[src/rtl/phase_display_sequencer.sv]
// Phase sequencer for the clock project: walks section 1, banner, section 2, done,
// and owns the shared 4-digit seven-segment display and its anode scan.
module phase_display_sequencer #(
    parameter int SCAN_DIV      = 100000,
    parameter int BANNER_CYCLES = 200000000
) (
    input  logic        CLOCK,
    input  logic        RESET,
    input  logic        p1_done,
    input  logic        p2_done,
    input  logic [31:0] p1_seg,
    input  logic [3:0]  p1_mask,
    input  logic [31:0] p2_seg,
    input  logic [3:0]  p2_mask,
    input  logic [31:0] banner_seg,
    output logic        p1_en,
    output logic        p2_en,
    output logic [2:0]  state,
    output logic        first_done,
    output logic [7:0]  seg,
    output logic [3:0]  an
);

    localparam int SCAN_W = $clog2(SCAN_DIV);
    localparam int BAN_W  = $clog2(BANNER_CYCLES + 1);
    localparam logic [SCAN_W-1:0] SCAN_LAST = SCAN_W'(SCAN_DIV - 1);
    localparam logic [BAN_W-1:0]  BAN_LAST  = BAN_W'(BANNER_CYCLES - 1);

    typedef enum logic [2:0] {
        S_IDLE   = 3'd0,
        S_P1     = 3'd1,
        S_BANNER = 3'd2,
        S_P2     = 3'd3,
        S_DONE   = 3'd4
    } state_t;

    state_t             state_r;
    logic [BAN_W-1:0]   ban_cnt;
    logic [SCAN_W-1:0]  scan_cnt_p0;
    logic [1:0]         digit_p0;
    logic [31:0]        sel_seg_p0;
    logic [3:0]         sel_mask_p0;

    function automatic logic [3:0] anode_low(input logic [1:0] d);
        anode_low = ~(4'b0001 << d);
    endfunction

    assign state = state_r;

    always_ff @(posedge CLOCK) begin
        if (RESET) begin
            state_r    <= S_IDLE;
            p1_en      <= 1'b0;
            p2_en      <= 1'b0;
            first_done <= 1'b0;
            ban_cnt    <= '0;
        end else begin
            case (state_r)
                S_IDLE: begin
                    state_r <= S_P1;
                    p1_en   <= 1'b1;
                end
                S_P1: begin
                    if (p1_done) begin
                        state_r    <= S_BANNER;
                        p1_en      <= 1'b0;
                        first_done <= 1'b1;
                        ban_cnt    <= '0;
                    end
                end
                S_BANNER: begin
                    // Counter holds the number of edges already spent in BANNER.
                    if (ban_cnt == BAN_LAST) begin
                        state_r <= S_P2;
                        p2_en   <= 1'b1;
                        ban_cnt <= '0;
                    end else begin
                        ban_cnt <= ban_cnt + 1'b1;
                    end
                end
                S_P2: begin
                    if (p2_done) begin
                        state_r <= S_DONE;
                        p2_en   <= 1'b0;
                    end
                end
                S_DONE: begin
                    state_r <= S_DONE;
                end
                default: begin
                    state_r <= S_IDLE;
                    p1_en   <= 1'b0;
                    p2_en   <= 1'b0;
                end
            endcase
        end
    end

    // Scan runs continuously; phase changes never restart it.
    always_ff @(posedge CLOCK) begin
        if (RESET) begin
            scan_cnt_p0 <= '0;
            digit_p0    <= 2'd0;
        end else if (scan_cnt_p0 == SCAN_LAST) begin
            scan_cnt_p0 <= '0;
            digit_p0    <= digit_p0 + 2'd1;
        end else begin
            scan_cnt_p0 <= scan_cnt_p0 + 1'b1;
        end
    end

    always_comb begin
        sel_seg_p0  = 32'hFFFF_FFFF;
        sel_mask_p0 = 4'b0000;
        case (state_r)
            S_P1: begin
                sel_seg_p0  = p1_seg;
                sel_mask_p0 = p1_mask;
            end
            S_BANNER: begin
                sel_seg_p0  = banner_seg;
                sel_mask_p0 = 4'b1111;
            end
            S_P2, S_DONE: begin
                sel_seg_p0  = p2_seg;
                sel_mask_p0 = p2_mask;
            end
            default: begin
                sel_seg_p0  = 32'hFFFF_FFFF;
                sel_mask_p0 = 4'b0000;
            end
        endcase
    end

    // Stage p0 -> output register: one digit at most, blank when masked off.
    always_ff @(posedge CLOCK) begin
        if (RESET) begin
            an  <= 4'hF;
            seg <= 8'hFF;
        end else if (sel_mask_p0[digit_p0]) begin
            an  <= anode_low(digit_p0);
            seg <= sel_seg_p0[{digit_p0, 3'b000} +: 8];
        end else begin
            an  <= 4'hF;
            seg <= 8'hFF;
        end
    end

endmodule

[config.mk]
export PLATFORM = ihp-sg13g2
export DESIGN_NAME = phase_display_sequencer
export DESIGN_NICKNAME = d
export VERILOG_FILES = /design/src/rtl/phase_display_sequencer.sv
export SDC_FILE = /design/constraint.sdc
export NUM_CORES = 1
export LEC_CHECK = 0
export BUFFER_PORTS_ARGS = -buffer_cell sg13g2_buf_2
export CORE_MARGIN = 22
export CORE_UTILIZATION = 35
export DETAILED_ROUTE_END_ITERATION = 7
export GPL_ROUTABILITY_DRIVEN = 0
export GPL_TIMING_DRIVEN = 0
export PLACE_DENSITY_LB_ADDON = 0.2
export SLEW_MARGIN = 20
export SYNTH_ARGS = -nofsm -noshare
export SYNTH_HDL_FRONTEND = slang
export SYNTH_SLANG_ARGS = --single-unit
[constraint.sdc]
create_clock -name CLOCK -period 1.4 [get_ports CLOCK]
set_input_delay 0.14 -clock CLOCK [delete_from_list [all_inputs] [get_ports CLOCK]]
set_output_delay 0.14 -clock CLOCK [all_outputs]
set_load 0.03 [all_outputs]
# Word level (Yosys, flattened, before mapping)
# Index checks and enable logic that the tools add are counted.
# word_totals
word_cells	56
register_bits	65
in_bits	108
# op_classes
reduce_logical	12
magnitude_cmp	1
mux	16
n_addsub	3
eq_ne	9
n_shift	2
bitwise	4
# ops
cell	n
$pmux W32 S3	1
$mux W28	2
$pmux W28 S2	1
$shiftx A32 B6 Y8	1
$add A28 B1 Y28 const B	1
$eq A28 B28 Y1 const B	1
$add A17 B1 Y17 const B	1
$eq A17 B17 Y1 const B	1
$pmux W3 S5	1
$pmux W4 S3	1
$mux W3	3
$eq A3 B2 Y1 const B	2
$ne A2 B2 Y1 const B	3
$pmux W1 S3	2
$reduce_and A2 Y1	3
$reduce_and A3 Y1	2
$reduce_or A2 Y1	3
$reduce_or A3 Y1	2
$mux W1	4
$not A4 Y4	1
$shl A1 B2 Y4 const A	1
$eq A3 B1 Y1 const B	1
$eq A3 B3 Y1 const B	1
$logic_not A3 Y1	1
other kinds (5)	7

# Depth between registers and ports, before layout
# Gate-level depths: netlist of the first run.
# logic_depth
word_depth	7
depth_mapped	9

# Worst setup path after synthesis of the first run
# Ideal clock, no wire load.
# synth_timing
kind	reg2reg
startpoint	register state_r[0] (netlist: state[0])
endpoint	register seg[1]
path_buffers	4
arrival_ns	1.186
stages_incl_launch_ff	10
period_less_slack_ns	1.307
setup_ns	0.121
slack_ns	0.093
path_cell_list	dfrbpq_1 -> buf_8 -> nor2b_1 -> buf_2 -> and2_1 -> buf_4 -> a221oi_1 -> or2_1 -> buf_2 -> or3_1
# synth_via
elab_chain_len	7
# synth_rtl
element	line_no	text
start, declared	37	state_t state_r;
start signal, assigned	52	state_r <= S_IDLE;
start signal, assigned	60	state_r <= S_P1;
start signal, assigned	65	state_r <= S_BANNER;
branches (longest 7 deep; another with $pmux W32 S3)	--	
end signal, assigned	142	seg <= sel_seg_p0[{digit_p0, 3'b000} +: 8];
end, declared	20	output logic [7:0] seg,
# Parallel ways; which one is timed is not known. The select of a mux whose other input is x is not followed.
# A chain may end at the register's enable or synchronous reset.

# Worst setup path after layout of the first run
# layout_timing
startpoint	register state_r[1] (netlist: state[1])
endpoint	register seg[6]
# Same word-level chain as after synthesis.

==> out/summary.txt, run 1 <==
CTS tree: done
Worst-Margin Slew: 0.297 ns
sw power: 1.10 mW
Cell Int Power: 4.61 mW
Slew Limit Fails: 0
vias in the first global route: 4964
Worst Hold Class: in2reg
Gate Count Post-Synth: 571
worst path required time: 1.55 ns
wl on Metal2: 12.2 mm
Clk pwr share: 43.2%
DRC errors left: 0
crit path DAT: 1.59 ns
unrepaired setup endpoints after global routing: yes
GRT Total Usage: 7.85%
final net count: 956
Ports: 126
#FFs+latches synth: 65
share of layout cells above drive strength 1: 28.0%
DP Worst Slack: -0.382 ns
TritonCTS Sinks: 65
initial antenna violation count: 0
sequential-to-total area share from yosys stat: 38.4%
crit-path max FO: 8
final hold viol count: 0
Initial Utilization: 35.7%
Layout area overhead: 41.6%
Antenna Nets Post-Route: 0
num tapcells: 0
Clk pin slew, worst setup/hold paths: 0.03 ns
DR iter-0 viols: 311
setup ws final: -0.0407 ns
combinational share of power: 12.2%
DR WL Metal3: 10.4 mm
row cnt: 40
DPL Wire Length: 18.3 mm
violated checks: max-fanout violations, negative setup slack
pin count of the biggest net entering global routing: 17
yosys warns: 1
clk buf depth: 2
Overflow after GRT: 0
status: finished with violations
power density over the cells: 486 nW/um^2
switching share of power: 19.3%
max-fanout violation count: 1
post-layout util: 50.6%
Slew Limit Headroom: 88.1%
total number of vias: 5035
first-pass GRT wire length: 34.8 mm
drt wl/cell: 27.3 microns
fmax: 0.694 GHz
routed wl Metal4: 863 microns
clock latency on the worst-skew pair: 0.30 ns
synthesized area: 8300 sq um
ANT cells: 0
crit start category: flop
max-cap viol count: 0
LEAKAGE: 790 nW
WS Path Type: reg2reg
PortBufs: 124
most common cell after layout, fill and taps aside: buf_2
Peak VDD IR: 10.9 mV
chip width: 198 microns
clk root buf: buf_8
post-synthesis area per instance: 14.5 sq um
Final setup viols: 1
Tmin final: 1.44 ns
sequential fraction of design power: 44.5%
Final Cell Area: 11700 sq um
Die Ht: 198 microns
Placeable Area: 23200 sq um
Placed Area: 10100 sq um
crit end category: flop
clk_skew: 0.00967 ns
Unique masters post-synth: 36
1st-pass router iterations: 4
most frequent cells in the layout: buf_2, tiehi, nand3_1
final wirelength: 23.5 mm
Vias/cell: 5.85
CTS Hold Bufs: 0
final worst-path cycle share: 103%
Die Area: 39200 sq um
CTS Buf Count: 17
H-tree depth: 4
## worst paths after layout
check | from | to | slack, ns | cells past startpoint
max reg2reg | state[1] | seg[6] | -0.04 | 10
max | state[1] | seg[6] | -0.04 | 10
min reg2reg | scan_cnt_p0[0] | scan_cnt_p0[0] | 0.28 | 1
min | p1_done | first_done | 0.06 | 3
## flip-flops by register name, indices dropped and copies added (netlist names)
name / cells
p2_en: 1
seg: 8
digit_p0: 2
first_done: 1
ban_cnt: 28
state: 3
p1_en: 1
an: 4
scan_cnt_p0: 17
## critical path, cell delays in order (launching register included)
cell and delay [ns]:
dfrbpq_2 0.19, buf_4 0.10, buf_8 0.08, nor2b_2 0.10, buf_4 0.11, buf_2 0.09, buf_2 0.14, a21oi_1 0.11
nand3b_1 0.07, nand4_1 0.16, o21ai_1 0.16
## stage by stage
stage | hold WS [ns] | cells | total power, mW | TNS [ns]
2_1_floorplan | 0.260 | 635 | 2.91 | 0
3_3_place_gp | 0.277 | 759 | 3.12 | 0
3_5_place_dp | 0.281 | 792 | 3.16 | -10.76
4_1_cts | 0.0401 | 844 | 5.73 | 0
5_1_grt | 0.0629 | 861 | 5.90 | -0.128
6_report | 0.0586 | 861 | 5.71 | -0.0407
## cell families (layout without fill, tap and decap cells)
logic type,Yosys count,after routing,synth area share [%]
AND/OR/NAND/NOR,289,289,33.2
AO/OA/AOI/OAI,117,117,14.5
buffers and inverters,74,300,8.71
flip-flops,65,65,38.4
XOR/XNOR,18,18,3.15
multiplexers,7,7,2.01
other,1,65,0.0875
## final cells by class
class | instances | area (sq um)
clock inverter | 15 | 81.6
multi-input combinational | 431 | 4440
fill | 1392 | 11500
tie | 65 | 472
buffer | 52 | 679
sequential | 65 | 3210
inverter | 19 | 105
timing repair buffer | 197 | 2010
clock buffer | 17 | 749
## routing by layer
metal | share of wire (%) | GRT usage (%)
Metal3 | 44 | 12.6
Metal2 | 52 | 19.6
Metal5 | 0.055 | 0
Metal4 | 3.7 | 0
## power by group through the flow
stage / Clock [mW] / Combinational (mW) / Sequential [mW]
after floorplan: 0 / 0.318 / 2.59
after global placement: 0 / 0.559 / 2.56
after global routing: 2.60 / 0.753 / 2.54
after detailed placement: 0 / 0.600 / 2.56
after CTS: 2.53 / 0.657 / 2.54
final: 2.47 / 0.700 / 2.54
## what timing repair did
| item | CTS | global route |
|---|---|---|
| endpoints found under the setup margin | 49 | 39 |
| setup buffers | 22 | 19 |
| gates resized for setup | 59 | 36 |
| pin swaps | 16 | 28 |
## synthesized netlist by cell type, drive strengths merged
library cell	n	area share, %
or2	17	1.9
tiehi	1	0.087
and2	8	0.87
xnor2	8	1.4
buf	55	7.5
nor2	49	4.5
nor2b	25	2.7
or3	3	0.46
nor3	7	0.94
or4	2	0.35
o21ai	18	2.0
xor2	10	1.7
mux4	2	0.92
a221oi	13	2.3
a22oi	26	3.4
nand3b	25	3.8
inv	19	1.2
a21oi	54	5.9
nor4	6	0.92
nand4	27	3.5
nand2b	11	1.2
nand2	32	2.8
and3	7	1.1
nand3	63	6.9
mux2	5	1.1
a21o	6	0.92
dfrbpq	65	38
and4	7	1.2
Power figures use the tool's default switching activity.
==> inputs of run 2 (changes only) <==
- SETUP_SLACK_MARGIN: default -> 0.4
==> run 2 against run 1 <==
The run still ends with max-fanout violations, negative setup slack unresolved. Final area grew 13%. Critical endpoint is now ban_cnt[19]. Count of clock-buffer cells in the layout is the same. First-iteration DRC count grew 19%. Die area is the same. Critical path type unchanged. Clock skew shrank 0.0038 ns. Power grew 4.1%.
==> out/summary.txt, run 2 (synthesized netlist as in run 1, its figures left out) <==
Worst-Margin Slew: 0.212 ns (was 0.297 ns)
Overflow after GRT: 0 (unchanged)
final wirelength: 25.1 mm (was 23.5 mm)
unrepaired setup endpoints after global routing: yes (unchanged)
Top reg by flops: ban_cnt (unchanged)
crit-path max FO: 7 (was 8)
clk root buf: buf_8 (unchanged)
DPL Wire Length: 18.5 mm (was 18.3 mm)
DR iter-0 viols: 371 (was 311)
clk_skew: 0.00584 ns (was 0.00967 ns)
Tmin final: 1.44 ns (about the same)
1st-pass router iterations: 5 (was 4)
LEAKAGE: 738 nW (was 790 nW)
vias in the first global route: 5211 (was 4964)
max-cap viol count: 0 (unchanged)
max-fanout violation count: 1 (unchanged)
Die Area: 39200 sq um (unchanged)
H-tree depth: 4 (unchanged)
PortBufs: 124 (unchanged)
Largest register FFs: 28 (unchanged)
Largest regs: ban_cnt: 28 flops, scan_cnt_p0: 17 flops, seg: 8 flops (unchanged)
crit start category: flop (unchanged)
Peak VDD IR: 17.4 mV (was 10.9 mV)
fmax: 0.697 GHz (was 0.694 GHz)
num tapcells: 0 (unchanged)
CP max-delay cell: dfrbpq_1 (was dfrbpq_2)
status: finished with violations (unchanged)
final hold viol count: 0 (unchanged)
initial antenna violation count: 0 (unchanged)
first-pass GRT wire length: 36.9 mm (was 34.8 mm)
CP peak stage delay: 0.22 ns (was 0.19 ns)
Ports: 126 (unchanged)
dpl cells: 792 (unchanged)
Antenna Nets Post-Route: 0 (unchanged)
R2R Setup Slk: -0.04 ns (about the same)
ANT cells: 0 (unchanged)
crit end category: flop (unchanged)
final net count: 1003 (was 956)
most common cell after layout, fill and taps aside: buf_2 (unchanged)
Final Total Pwr: 5.95 mW (was 5.71 mW)
GRT Total Usage: 8.41% (was 7.85%)
Critical Path Source: ban_cnt[6] (was state[1])
row cnt: 40 (unchanged)
clk buf depth: 2 (unchanged)
Final setup viols: 1 (unchanged)
Worst setup endpoint: ban_cnt[19] (was seg[6])
clock latency on the worst-skew pair: 0.30 ns (about the same)
Slew Limit Fails: 0 (unchanged)
total number of vias: 5346 (was 5035)
Vias/cell: 5.89 (was 5.85)
Reg2Reg Depth: 9 (was 10)
Die Ht: 198 microns (unchanged)
TritonCTS Sinks: 65 (unchanged)
crit path DAT: 1.59 ns (about the same)
DR WL Metal3: 9.89 mm (was 10.4 mm)
DP Worst Slack: -0.383 ns (was -0.382 ns)
setup ws final: -0.0356 ns (was -0.0407 ns)
worst path required time: 1.56 ns (was 1.55 ns)
Critical R2R Capture: ban_cnt[19] (was seg[6])
power density over the cells: 449 nW/um^2 (was 486 nW/um^2)
share of layout cells above drive strength 1: 38.7% (was 28.0%)
Placeable Area: 23200 sq um (unchanged)
Setup TNS Final: -0.0356 ns (was -0.0407 ns)
crit path cell chain: nand3_1 > buf_2 > nor4_2 > buf_8 > buf_16 > buf_8 > nand3_1 > nand3b_1 > a22oi_1 (was buf_4 > buf_8 > nor2b_2 > buf_4 > buf_2 > buf_2 > a21oi_1 > nand3b_1 > nand4_1 > o21ai_1)
Clk pin slew, worst setup/hold paths: 0.03 ns (about the same)
pin count of the biggest net entering global routing: 17 (unchanged)
DRC errors left: 0 (unchanged)
chip width: 198 microns (unchanged)
Worst Hold Class: in2reg (unchanged)
WS Path Type: reg2reg (unchanged)
routed wl Metal4: 1.49 mm (was 863 microns)
violated checks: max-fanout violations, negative setup slack (unchanged)
wl on Metal2: 13.7 mm (was 12.2 mm)
worst r2r src: ban_cnt[6] (was state[1])
drt wl/cell: 27.7 microns (was 27.3 microns)
Layout area overhead: 59.7% (was 41.6%)
final worst-path cycle share: 103% (about the same)
most frequent cells in the layout: buf_2, tiehi, buf_1, nand3_1, dfrbpq_1 (was buf_2, tiehi, nand3_1)
count of non-filler cells in the finished layout: 908 (was 861)
Slew Limit Headroom: 91.6% (was 88.1%)
CTS Buf Count: 17 (unchanged)
Initial Utilization: 35.7% (unchanged)
CTS tree: done (unchanged)
run 2: how the worst min path moves through the flow:
stage	start	endpoint	slack (ns)	depth (start not counted)
6_report	p1_done	first_done	0.07	3
5_1_grt	p1_done	first_done	0.07	3
4_1_cts	p1_done	first_done	0.06	3
3_5_place_dp	scan_cnt_p0[0]	scan_cnt_p0[0]	0.28	1
3_3_place_gp	scan_cnt_p0[0]	scan_cnt_p0[0]	0.27	1
2_1_floorplan	scan_cnt_p0[0]	scan_cnt_p0[0]	0.26	1
run 2: repair_timing:
| action | in CTS | in global routing |
|---|---|---|
| setup buffers | 54 | 30 |
| gates resized for setup | 140 | 88 |
| pin swaps | 65 | 66 |
| endpoints found under the setup margin | 62 | 63 |
| hold buffers | 0 | 0 |
| endpoints found under the hold margin | 0 | 0 |
run 2: layout make-up:
type | count | area (sq um)
buffer | 55 | 904
multi-input combinational | 431 | 4730
tie | 65 | 472
fill | 1261 | 9980
clock buffer | 17 | 749
timing repair buffer | 241 | 2990
inverter | 19 | 105
sequential | 65 | 3220
clock inverter | 15 | 81.6
run 2: routing by layer:
metal	track usage, %	part of all wire (%)	up-vias
Metal1	-	-	2688
Metal2	22.7	55	2460
Metal3	12.0	39	198
Metal4	0.296	5.9	0
Metal5	0	0	-
run 2: metrics by stage:
stage                     hold WS, ns  util (%)  instance area [sq um]
after floorplan                 0.258         -                   8910
after global placement          0.274      43.2                  10000
after detailed placement        0.278      44.3                  10300
final                          0.0717      57.0                  13200
after CTS                      0.0580      53.7                  12500
after global routing           0.0665      57.0                  13200
run 2: power breakdown:
group          switching (mW)  total, mW  internal [mW]
logic                   0.412      0.921          0.509
registers              0.0131       2.54           2.53
clock network           0.739       2.48           1.74
total                    1.16       5.95           4.78
run 2: worst max-delay path, delay by kind of cell, from the launching register on:
family          cells  cell delay, ns
buf+inv             4            0.38
flops               1            0.22
compound gates      1            0.13
simple gates        4            0.56
==> inputs of run 3 (changes only) <==
- CELL_PAD_IN_SITES_DETAIL_PLACEMENT: default -> 0
- CELL_PAD_IN_SITES_GLOBAL_PLACEMENT: default -> 1
==> run 3 against run 2 <==
The flow finishes with violations (max-fanout violations). Flip-flop and latch count stayed put. Clock power hardly changed. Final cell count is 2.3% higher. Via count is 0.22% lower. Global-route usage hardly changed. Sequential power hardly changed. Setup slack better by 0.079 ns. Maximum frequency is 5.8% higher. First-iteration DRC count is 17% lower. Critical path depth stayed put. Final area is 1.3% higher. Core utilization is 0.73 points higher. Critical endpoint is now seg[7]. Largest power group unchanged.
==> out/summary.txt, run 3 (synthesized netlist as in run 1, its figures left out) <==
max-fanout violation count: 1 (unchanged)
dpl cells: 792 (unchanged)
Initial Utilization: 35.7% (unchanged)
Slew Limit Headroom: 91.0% (was 91.6%)
PortBufs: 124 (unchanged)
CTS Buf Count: 17 (unchanged)
CP peak stage delay: 0.24 ns (was 0.22 ns)
clk root buf: buf_8 (unchanged)
1st-pass router iterations: 4 (was 5)
Layout area overhead: 61.7% (was 59.7%)
sw power: 1.18 mW (was 1.16 mW)
Antenna Nets Post-Route: 0 (unchanged)
share of layout cells above drive strength 1: 35.3% (was 38.7%)
Tmin final: 1.36 ns (was 1.44 ns)
LEAKAGE: 735 nW (was 738 nW)
count of non-filler cells in the finished layout: 929 (was 908)
Vias/cell: 5.74 (was 5.89)
worst path required time: 1.56 ns (about the same)
Placed Area: 10300 sq um (unchanged)
Peak VDD IR: 11.6 mV (was 17.4 mV)
Final setup viols: 0 (was 1)
max-cap viol count: 0 (unchanged)
setup ws final: 0.0433 ns (was -0.0356 ns)
Final Cell Area: 13400 sq um (was 13200 sq um)
clk buf depth: 2 (unchanged)
Ports: 126 (unchanged)
GRT Total Usage: 8.38% (was 8.41%)
CP max-delay cell: mux4_1 (was dfrbpq_1)
Cell Int Power: 4.79 mW (was 4.78 mW)
crit end category: flop (unchanged)
Worst Hold Class: in2reg (unchanged)
pin count of the biggest net entering global routing: 17 (unchanged)
Slew Limit Fails: 0 (unchanged)
Final Total Pwr: 5.97 mW (was 5.95 mW)
DP Worst Slack: -0.396 ns (was -0.383 ns)
Top reg by flops: ban_cnt (unchanged)
clock latency on the worst-skew pair: 0.30 ns (about the same)
initial antenna violation count: 0 (unchanged)
number of buffers and inverters on the critical path: 4 (unchanged)
sequential fraction of design power: 42.6% (was 42.8%)
final wirelength: 25.3 mm (was 25.1 mm)
chip width: 198 microns (unchanged)
switching share of power: 19.8% (was 19.6%)
vias in the first global route: 5220 (was 5211)
combinational share of power: 15.6% (was 15.5%)
H-tree depth: 4 (unchanged)
delay-heaviest family, CP: buffers and inverters (was simple AND/OR/NAND/NOR gates)
Clk pwr share: 41.8% (was 41.7%)
final worst-path cycle share: 96.9% (was 103%)
violated checks: max-fanout violations (was max-fanout violations, negative setup slack)
most common cell after layout, fill and taps aside: buf_2 (unchanged)
final net count: 1024 (was 1003)
total number of vias: 5334 (was 5346)
fmax: 0.737 GHz (was 0.697 GHz)
CTS tree: done (unchanged)
Die Ht: 198 microns (unchanged)
unrepaired setup endpoints after global routing: yes (unchanged)
num tapcells: 0 (unchanged)
final hold viol count: 0 (unchanged)
DR iter-0 viols: 308 (was 371)
row cnt: 40 (unchanged)
DPL Wire Length: 18.5 mm (about the same)
crit path cell chain: buf_2 > buf_8 > mux4_1 > nand2b_1 > a221oi_1 > buf_2 > nor2_2 > buf_8 > o21ai_1 (was nand3_1 > buf_2 > nor4_2 > buf_8 > buf_16 > buf_8 > nand3_1 > nand3b_1 > a22oi_1)
status: finished with violations (unchanged)
most frequent cells in the layout: buf_2, buf_1, tiehi (was buf_2, tiehi, buf_1, nand3_1, dfrbpq_1)
crit start category: flop (unchanged)
drt wl/cell: 27.2 microns (was 27.7 microns)
Overflow after GRT: 0 (unchanged)
Die Area: 39200 sq um (unchanged)
DRC errors left: 0 (unchanged)
Largest register FFs: 28 (unchanged)
crit-path max FO: 5 (was 7)
crit path DAT: 1.51 ns (was 1.59 ns)
TritonCTS Sinks: 65 (unchanged)
WS Path Type: reg2reg (unchanged)
post-layout util: 57.8% (was 57.0%)
ANT cells: 0 (unchanged)
Clk pin slew, worst setup/hold paths: 0.03 ns (about the same)
Largest regs: ban_cnt: 28 flops, scan_cnt_p0: 17 flops, seg: 8 flops (unchanged)
first-pass GRT wire length: 36.7 mm (was 36.9 mm)
clk_skew: 0.00650 ns (was 0.00584 ns)
power density over the cells: 445 nW/um^2 (was 449 nW/um^2)
Placeable Area: 23200 sq um (unchanged)
Worst-Margin Slew: 0.226 ns (was 0.212 ns)
## run 3: cell types whose count changed in the layout (fill, tap and decap cells not counted), sizes merged
| cell | before | now |
|---|---|---|
| buf | 313 | 334 |
## run 3: worst reg2reg max path, stage delays in order, from the launching register on
cell and delay, ns:
dfrbpq_1 0.17, buf_2 0.08, buf_8 0.07, mux4_1 0.24, nand2b_1 0.11, a221oi_1 0.21
buf_2 0.14, nor2_2 0.05, buf_8 0.10, o21ai_1 0.05
## run 3: metrics by stage
| stage | hold slack [ns] | TNS [ns] |
|---|---|---|
| final | 0.0698 | 0 |
| after global routing | 0.0597 | -0.106 |
| after CTS | 0.0487 | 0 |
| after detailed placement | 0.270 | -11.21 |
| after global placement | 0.272 | 0 |
| after floorplan | 0.258 | 0 |
## run 3: power groups by stage
stage               Sequential, mW  Combinational, mW  Clock (mW)
global route                  2.54              0.995        2.63
CTS                           2.54              0.848        2.55
floorplan                     2.59              0.333           0
global placement              2.56              0.583           0
finish                        2.54              0.932        2.50
detailed placement            2.57              0.618           0
## run 3: path summary, 6_finish.rpt
| check | slack (ns) | cells after the start | end | from |
|---|---|---|---|---|
| worst max-delay path | 0.04 | 9 | seg[7] | digit_p0[1] |
| worst min register to register | 0.31 | 2 | first_done | first_done |
| worst min-delay path | 0.07 | 3 | first_done | p1_done |
| worst max register to register | 0.04 | 9 | seg[7] | digit_p0[1] |
## run 3: cell type report
cell class	count	area, sq um
Fill cell	1253	9810
Tie cell	65	472
Inverter	19	109
Clock inverter	15	81.6
Sequential cell	65	3220
Timing Repair Buffer	262	3180
Multi-Input combinational cell	431	4630
Buffer	55	971
Clock buffer	17	749
## run 3: metal layers
metal | routed length (microns) | GRT usage [%]
Metal3 | 10400 | 12.6
Metal2 | 13800 | 21.5
Metal5 | 22 | 0
Metal4 | 1040 | 0.443
## run 3: timing repair
| action | in CTS | in global routing |
|---|---|---|
| setup endpoints to repair | 63 | 65 |
| setup buffers | 66 | 39 |
| pin swaps | 73 | 44 |
| gates resized for setup | 157 | 63 |
| hold buffers | 0 | 0 |
